### src/rtl/cpu_pkg.sv
// Shared CPU definitions: operand-2 rotation geometry, encoder FSM states and
// the shift-type codes used by the barrel shifter.
package cpu_pkg;

    localparam int unsigned ROT_STEPS = 16;
    localparam int unsigned IMM8_W    = 8;

    localparam logic [1:0] LSL = 2'b00;
    localparam logic [1:0] LSR = 2'b01;
    localparam logic [1:0] ASR = 2'b10;
    localparam logic [1:0] ROR = 2'b11;

    typedef enum logic [1:0] {
        IDLE,
        SEARCH,
        DONE
    } state_e;

endpackage

### src/rtl/rotl32.sv
// Combinational 32-bit rotate-left by a 5-bit amount.
module rotl32 (
    input  logic [31:0] data_i,
    input  logic [4:0]  amt_i,
    output logic [31:0] data_o
);

    // A shift by 32 yields zero, so amt_i == 0 leaves data_i untouched.
    assign data_o = (data_i << amt_i) | (data_i >> (6'd32 - {1'b0, amt_i}));

endmodule

### src/rtl/operand2_imm_encoder.sv
// Iterative operand-2 immediate encoder: finds {rot, imm8} with
// ROR(imm8, 2*rot) == value (or ~value), testing one rotation per clock.
module operand2_imm_encoder
    import cpu_pkg::*;
#(
    parameter bit ENABLE_INVERT = 1'b1,
    parameter bit EARLY_EXIT    = 1'b1
) (
    input  logic        clk,
    input  logic        rst_n,
    input  logic        in_valid,
    output logic        in_ready,
    input  logic [31:0] in_value,
    output logic        out_valid,
    input  logic        out_ready,
    output logic        out_encodable,
    output logic        out_inverted,
    output logic [11:0] out_imm12,
    output logic [4:0]  out_cycles
);

    localparam int unsigned KW = $clog2(ROT_STEPS);
    localparam logic [KW-1:0] KLast = KW'(ROT_STEPS - 1);

    state_e        state_q, state_d;
    logic [31:0]   val_q, val_d;
    logic [KW-1:0] k_q, k_d;
    logic          ready_q, ready_d;
    logic          found_q, found_d;
    logic          hold_inv_q, hold_inv_d;
    logic [11:0]   hold_imm_q, hold_imm_d;
    logic          enc_q, enc_d;
    logic          inv_q, inv_d;
    logic [11:0]   imm_q, imm_d;
    logic [4:0]    cyc_q, cyc_d;

    logic [31:0] p_rot, n_rot;
    logic        plain_hit, inv_hit, hit;
    logic [11:0] cur_imm;

    rotl32 u_rot_plain (
        .data_i (val_q),
        .amt_i  ({k_q, 1'b0}),
        .data_o (p_rot)
    );

    rotl32 u_rot_inv (
        .data_i (~val_q),
        .amt_i  ({k_q, 1'b0}),
        .data_o (n_rot)
    );

    assign plain_hit = (p_rot[31:IMM8_W] == '0);
    assign inv_hit   = ENABLE_INVERT && (n_rot[31:IMM8_W] == '0);
    assign hit       = plain_hit | inv_hit;
    // Plain wins over inverted at the same rotation.
    assign cur_imm   = {k_q, plain_hit ? p_rot[IMM8_W-1:0] : n_rot[IMM8_W-1:0]};

    always_comb begin
        state_d    = state_q;
        val_d      = val_q;
        k_d        = k_q;
        found_d    = found_q;
        hold_inv_d = hold_inv_q;
        hold_imm_d = hold_imm_q;
        enc_d      = enc_q;
        inv_d      = inv_q;
        imm_d      = imm_q;
        cyc_d      = cyc_q;

        unique case (state_q)
            IDLE: begin
                if (in_valid && ready_q) begin
                    val_d   = in_value;
                    k_d     = '0;
                    found_d = 1'b0;
                    state_d = SEARCH;
                end
            end
            SEARCH: begin
                // Sticky first hit; only consulted when the search runs to the end.
                if (hit && !found_q) begin
                    found_d    = 1'b1;
                    hold_imm_d = cur_imm;
                    hold_inv_d = !plain_hit;
                end
                if ((EARLY_EXIT && hit) || (k_q == KLast)) begin
                    state_d = DONE;
                    enc_d   = found_q | hit;
                    inv_d   = found_q ? hold_inv_q : (hit && !plain_hit);
                    imm_d   = found_q ? hold_imm_q : (hit ? cur_imm : 12'h000);
                    cyc_d   = {1'b0, k_q} + 5'd1;
                end else begin
                    k_d = k_q + 1'b1;
                end
            end
            DONE: begin
                if (out_ready) begin
                    state_d = IDLE;
                end
            end
            default: state_d = IDLE;
        endcase

        ready_d = (state_d == IDLE);
    end

    always_ff @(posedge clk or negedge rst_n) begin
        if (!rst_n) begin
            state_q    <= IDLE;
            val_q      <= '0;
            k_q        <= '0;
            ready_q    <= 1'b0;
            found_q    <= 1'b0;
            hold_inv_q <= 1'b0;
            hold_imm_q <= '0;
            enc_q      <= 1'b0;
            inv_q      <= 1'b0;
            imm_q      <= '0;
            cyc_q      <= '0;
        end else begin
            state_q    <= state_d;
            val_q      <= val_d;
            k_q        <= k_d;
            ready_q    <= ready_d;
            found_q    <= found_d;
            hold_inv_q <= hold_inv_d;
            hold_imm_q <= hold_imm_d;
            enc_q      <= enc_d;
            inv_q      <= inv_d;
            imm_q      <= imm_d;
            cyc_q      <= cyc_d;
        end
    end

    assign in_ready      = ready_q;
    assign out_valid     = (state_q == DONE);
    assign out_encodable = enc_q;
    assign out_inverted  = inv_q;
    assign out_imm12     = imm_q;
    assign out_cycles    = cyc_q;

endmodule

### config.mk
export PLATFORM = ihp-sg13g2
export DESIGN_NAME = operand2_imm_encoder
export DESIGN_NICKNAME = d
export VERILOG_FILES = /design/src/rtl/cpu_pkg.sv /design/src/rtl/rotl32.sv /design/src/rtl/operand2_imm_encoder.sv
export SDC_FILE = /design/constraint.sdc
export NUM_CORES = 1
export LEC_CHECK = 0
export BUFFER_PORTS_ARGS = -buffer_cell sg13g2_buf_2
export CAP_MARGIN = 25
export CELL_PAD_IN_SITES_DETAIL_PLACEMENT = 1
export CELL_PAD_IN_SITES_GLOBAL_PLACEMENT = 1
export CORE_ASPECT_RATIO = 0.5
export CORE_MARGIN = 22
export CORE_UTILIZATION = 55
export DETAILED_ROUTE_END_ITERATION = 8
export PLACE_DENSITY_LB_ADDON = 0.1
export SLEW_MARGIN = 20
export SYNTH_ARGS = -nofsm -noshare
export SYNTH_HDL_FRONTEND = slang
export SYNTH_SLANG_ARGS = --single-unit
export TNS_END_PERCENT = 30
### constraint.sdc
create_clock -name clk -period 5 [get_ports clk]
set_clock_uncertainty 0.05 [all_clocks]
set_input_delay 0.25 -clock clk [delete_from_list [all_inputs] [get_ports clk]]
set_output_delay 0.25 -clock clk [all_outputs]
set_load 0.05 [all_outputs]
==> impl_metrics.yaml, run 1 <==
finish:
  fin_nets: 703
  synthToLayoutAreaGrowth_pct: 9.44
  n_antenna_cell: 0
  drive_gt1_frac: 0.126
  final_core_util: 0.608
  final_area_um2: 11800
routing:
  top_layer: "Metal4"
  viasPerCell: 7.38
  drtIter0Drc: 360
  avgRoutedWirePerCell_um: 38.0
  wl_metal3_mm: 12.9
  drtPass1Iterations: 4
  dr_wl_metal4_um: 617
  via_count: 4965
  drt-total-wl_mm: 25.6
  ant_nets: 0
  metal2_length_mm: 12.1
  drc: 0
clocking:
  clock_sinks: 72
  cts_root_buf: "buf_8"
  cts_tree: "built"
  clkTransAtPathRegs_ns: 0.03
  cts_setup_buffers: 0
  htreeDepth: 4
  cts-buffers-inserted: 17
  post_cts_resized: 0
  cts.path.max_buffers: 2
  hold_buffers: 0
  worstSkewPairLatency_ns: 0.30
sta:
  drv_slew: 0
  post-route-period-util: 0.656
  rsz0062_at_grt: "no"
  hold_viol_final: 0
  fmax_ghz: 0.305
  drv_fanout: 1
  setup_viol: 0
  relSlewSlack: 0.778
  tns_ns: 0
  worst_pin_slew_ns: 0.558
  final.min_clock_period_ns: 3.28
setup_path:
  critPathCaptureType: "flip-flop"
  cp.required_ns: 5.12
  max_stage_delay_ns: 0.35
  cp_num_buf_inv: 4
  start_kind: "flip-flop"
  rrSetupSlack_ns: 1.72
  cpMostUsedCell: "buf_1"
  cp_max_fo: 8
  critical_path_class: "flip-flop to flip-flop"
  cp_top_family: "simple AND/OR/NAND/NOR gates"
  worst-endpoint-arrival_ns: 3.40
  slowest_stage: "mux4_1"
  cp_cell_sequence: "buf_1, buf_1, buf_1, mux4_1, a22oi_1, nand2_1, nor4_1, nand4_1, nor4_2, a21o_2, nand3_1, buf_1, mux2_1"
global_routing:
  grt_pass1_wl_mm: 38.9
  grt_pass1_vias: 5384
  grtUsageTotal: 0.0997
  antenna_found_initial: 0
  grt.overflow.total: 0
  grt_max_degree: 17
placed_design:
  placed_area_um2: 11100
  dp_hpwl_mm: 19.9
  io_buffers: 56
  gp_congestion: 0.520
floorplan:
  taps: 0
  initial_core_util: 0.556
  io_pins: 57
  coreArea_um2: 19500
  die_y_um: 143
  die_area_um2: 34700
  fp-row-count: 26
  die_w_um: 242
synth:
  synth_area_um2: 10800
  syn_nets: 613
  yosys.area.top_type: "dfrbpq_1"
  synth-seq-area-share: 0.326
  yosysTopAreaCellShare: 0.326
  synthDistinctLibCells: 36
  yosysWarningCount: 1
  synth.ff_latch_count: 72
  syn_area_per_cell_um2: 18.8
  synth_cells: 577
  yosys-top-cells-area: "dfrbpq_1 33%, mux2_1 18%, mux4_1 16%"
  synth-main-ff-cell: "dfrbpq_1"
run_status:
  violations: "max-fanout violations"
  status: "complete, but fails checks"
hold_path:
  worstHoldPathType: "input pin to flip-flop"
power:
  power.density_nw_per_um2: 370
  leakage_nw: 497
  p_total_w: 0.00439
  ir_worst_vdd_v: 0.00731
run:
  cap_violations: 0
## registers in the layout (all words and copies together), names as in the netlist
name,flops
out_inverted,1
out_encodable,1
found_q,1
out_imm12,12
val_q,32
k_q,4
state_q,2
hold_inv_q,1
out_cycles,5
hold_imm_q,12
in_ready,1
## area by class of cell
| type | instances | area (um2) |
|---|---|---|
| flip-flops and latches | 72 | 3530 |
| clock inverters | 8 | 43.5 |
| repair buffers | 142 | 1130 |
| fillers | 1200 | 7640 |
| multi-input cells | 415 | 6280 |
| clock buffers | 17 | 749 |
| inverters | 19 | 111 |
## worst paths after layout
check / start / endpoint / cells after the start
setup / recovery: k_q[1]$_DFFE_PN0P_ / hold_imm_q[3]$_DFFE_PN0P_ / 13
hold / removal: in_value[6] / val_q[6]$_DFFE_PN0P_ / 2
setup reg to reg: k_q[1]$_DFFE_PN0P_ / hold_imm_q[3]$_DFFE_PN0P_ / 13
hold reg to reg: out_imm12[3]$_DFFE_PN0P_ / out_imm12[3]$_DFFE_PN0P_ / 2
max in group asynchronous: rst_n / val_q[23]$_DFFE_PN0P_ / 4
min in group asynchronous: rst_n / out_imm12[8]$_DFFE_PN0P_ / 1
## cell usage after synthesis (11+ instances only)
library cell	number
a21oi_1	20
a221oi_1	14
a22oi_1	30
and2_1	16
buf_1	40
buf_4	17
dfrbpq_1	72
inv_1	15
mux2_1	108
mux4_1	45
nand2_1	31
nand3_1	26
nor2_1	21
nor2b_1	12
nor3_1	12
o21ai_1	22
xnor2_1	11
## worst register-to-register path, stage by stage, from the launching register on
cell and delay [ns]:
dfrbpq_1 0.26, buf_1 0.22, buf_1 0.21, buf_1 0.28
mux4_1 0.35, a22oi_1 0.13, nand2_1 0.10, nor4_1 0.16
nand4_1 0.20, nor4_2 0.28, a21o_2 0.15, nand3_1 0.33
buf_1 0.26, mux2_1 0.18
## power by group
part           switching (W)  internal [W]
logic                0.00131       0.00117
registers           0.000145       0.00106
clock network       0.000219      0.000483
## layout by cell type (no fill, tap or decap)
cell,count
buf_1,86
nand3_1,26
a221oi_1,14
mux4_1,45
buf_8,1
inv_1,23
or2_1,6
and4_1,1
a21oi_2,1
inv_2,4
a21oi_1,20
nor2b_2,1
and3_1,3
nor4_2,2
mux2_2,2
nor2_1,21
a21o_1,4
nor2b_1,12
a21o_2,1
xnor2_1,11
buf_16,16
nor4_1,5
nand3b_1,4
o21ai_1,22
nand2b_1,8
dfrbpq_1,72
a22oi_1,30
and2_1,16
buf_2,56
nor3_1,12
nand2_1,31
mux2_1,108
or3_1,2
nand2_2,1
nand4_1,6
## stage by stage
stage,setup WS [ns],std cells,hold WS (ns)
2_1_floorplan,2.90,577,0.221
3_3_place_gp,1.99,648,0.233
3_5_place_dp,1.78,648,0.240
4_1_cts,1.79,673,0.0701
5_1_grt,1.57,673,0.0640
6_report,1.72,673,0.0900
## cell families after synthesis
| group | count (synthesis) | share of synthesized area |
|---|---|---|
| AOI/OAI and AO/OA | 92 | 0.0914 |
| and+or+nand+nor | 157 | 0.131 |
| xor gates and xnor gates | 11 | 0.0148 |
| muxes | 155 | 0.343 |
| DFF | 72 | 0.326 |
| buffers and inverters | 90 | 0.0937 |
## routing by layer
layer   global-route usage  vias to the layer above
Metal1                   -                     2437
Metal2               0.228                     2413
Metal3               0.176                      115
Metal4             0.00105                        0
Metal5                   0                        -
Note: power is estimated with default switching activity, not from simulation.
==> run 2, diff against run 1 <==
- CORE_UTILIZATION: 55 -> 46
- clock period: 5 -> 2.65 ns (I/O delays scaled with it)
==> run 2 against run 1 <==
Net effect:
- the run still ends with max-fanout violations unresolved
- count of clock-buffer cells in the layout stayed put
- routed wire length is 5.2% higher
- critical path depth is 1 higher
- core utilization is 5.1 points lower
- sequential cell count stayed put
- fmax is 33% higher
- critical path type unchanged
- final cell count is 9.4% higher
==> impl_metrics.yaml, run 2 (synthesis gave the netlist of run 1 again) <==
sta:
  setup_viol: 0
  final.min_clock_period_ns: 2.47
  drv_fanout: 1
  relSlewSlack: 0.857
  hold_viol_final: 0
  worst_pin_slew_ns: 0.359
  tns_ns: 0
  drv_slew: 0
  post-route-period-util: 0.931
  fmax_ghz: 0.405
  rsz0062_at_grt: "no"
routing:
  drtPass1Iterations: 4
  ant_nets: 0
  via_count: 5113
  drc: 0
  avgRoutedWirePerCell_um: 36.6
  drt-total-wl_mm: 26.9
  viasPerCell: 6.95
  drtIter0Drc: 255
floorplan:
  die_area_um2: 39800
  die_y_um: 152
  die_w_um: 261
  taps: 0
  initial_core_util: 0.472
  coreArea_um2: 22900
  io_pins: 57
  fp-row-count: 28
power:
  leakage_nw: 669
  combPwrFrac: 0.569
  internal_power_w: 0.00528
  power_frac_clock: 0.155
  power.density_nw_per_um2: 669
  switching_share: 0.382
  p_seq_frac: 0.275
  power.switching_w: 0.00326
  ir_worst_vdd_v: 0.0103
setup_path:
  rrSetupSlack_ns: 0.18
  reg2reg_from: "k_q[1]$_DFFE_PN0P_"
  cp.required_ns: 2.78
  cp_max_fo: 8
  setup.worst_path.start: "k_q[1]$_DFFE_PN0P_"
  critPathCaptureType: "flip-flop"
  r2r_cells: 14
  worst-endpoint-arrival_ns: 2.60
  critical_path_class: "flip-flop to flip-flop"
  crit_end: "out_cycles[1]$_DFFE_PN0P_"
  start_kind: "flip-flop"
  r2r-end: "out_cycles[1]$_DFFE_PN0P_"
clocking:
  cts_root_buf: "buf_8"
  worstSkewPairLatency_ns: 0.30
  htreeDepth: 4
  clock_sinks: 72
  cts_tree: "built"
  cts-buffers-inserted: 17
  clkTransAtPathRegs_ns: 0.03
  cts.path.max_buffers: 2
placed_design:
  gp_congestion: 0.508
  dp_hpwl_mm: 21.1
  io_buffers: 56
  post-place-cells: 677
global_routing:
  grtUsagemetal2: 0.201
  grt_pass1_wl_mm: 41.6
  grt_max_degree: 17
  antenna_found_initial: 0
  grtUsageTotal: 0.0907
  grt_pass1_vias: 5736
  grtUsagemetal3: 0.165
  grt.overflow.total: 0
  busiest_layer: "Metal2"
  metal4_usage: 0
finish:
  n_antenna_cell: 0
  finalNonFillerCells: 736
  mostFrequentLayoutCells: "108 x mux2_1, 95 x buf_1, 72 x dfrbpq_1"
  largest_reg_flops: 32
  drive_gt1_frac: 0.143
  regMostFlops: "val_q"
  mostFrequentLayoutCell: "mux2_1"
  fin_nets: 766
  synthToLayoutAreaGrowth_pct: 17.9
hold_path:
  worstHoldPathType: "input pin to flip-flop"
run_status:
  violations: "max-fanout violations"
  status: "complete, but fails checks"
run:
  cap_violations: 0
==> run 2: cell count changes in the layout (fill, tap and decap cells not counted), sizes merged <==
cell / previous run / this run
dlygate4sd3: 0 / 34
buf: 159 / 188
==> run 2: final cells by class <==
cell class | instances | area (um2)
multi-input cells | 415 | 6280
clock inverters | 8 | 43.5
repair buffers | 205 | 2040
fillers | 1422 | 10200
inverters | 19 | 111
clock buffers | 17 | 749
flip-flops and latches | 72 | 3530
==> run 2: power groups by stage <==
stage | Sequential (W) | Combinational [W] | Clock, W
3_5_place_dp | 0.00236 | 0.00474 | 0
5_1_grt | 0.00240 | 0.00519 | 0.00138
2_1_floorplan | 0.00228 | 0.00362 | 0
4_1_cts | 0.00235 | 0.00481 | 0.00134
3_3_place_gp | 0.00235 | 0.00468 | 0
6_report | 0.00235 | 0.00486 | 0.00132
==> run 2: what timing repair did <==
action | in CTS | in global routing
setup buffers | 0 | 0
hold endpoints to repair | 36 | 0
gates resized for setup | 0 | 0
hold buffers | 34 | 0
==> run 2: stage by stage <==
step	hold slack, ns	power, W	utilization	setup slack [ns]	area (um2)
floorplan	0.180	0.00591	-	0.549	10800
global placement	0.232	0.00703	0.498	0.250	11400
detailed placement	0.235	0.00710	0.498	0.187	11400
CTS	0.168	0.00850	0.557	0.170	12800
global route	0.172	0.00897	0.557	0.00279	12800
finish	0.172	0.00854	0.557	0.182	12800
==> run 2: worst min path at each step <==
stage	start	end	slack [ns]	cells after the start
floorplan	rst_n	found_q$_DFFE_PN0P_	0.18	0
global placement	hold_inv_q$_DFFE_PN0P_	hold_inv_q$_DFFE_PN0P_	0.23	2
detailed placement	hold_inv_q$_DFFE_PN0P_	hold_inv_q$_DFFE_PN0P_	0.24	2
CTS	in_valid	val_q[18]$_DFFE_PN0P_	0.17	5
global route	in_valid	val_q[28]$_DFFE_PN0P_	0.17	5
finish	in_valid	val_q[6]$_DFFE_PN0P_	0.17	5
==> run 2: worst max-delay path: stages (launching register included) <==
cell and delay (ns):
dfrbpq_1 0.22, buf_8 0.11, buf_4 0.12, buf_1 0.11, mux2_1 0.20, mux4_1 0.27, nor4_2 0.15, or2_1 0.10
nand4_1 0.16, nor4_2 0.22, buf_2 0.16, a21oi_2 0.05, a21oi_1 0.10, buf_2 0.16, mux2_1 0.18
==> run 2: per-layer routing <==
layer | wire length, um | share of wire
Metal5 | 54 | 0.0020
Metal2 | 12800 | 0.48
Metal3 | 13600 | 0.50
Metal4 | 493 | 0.018
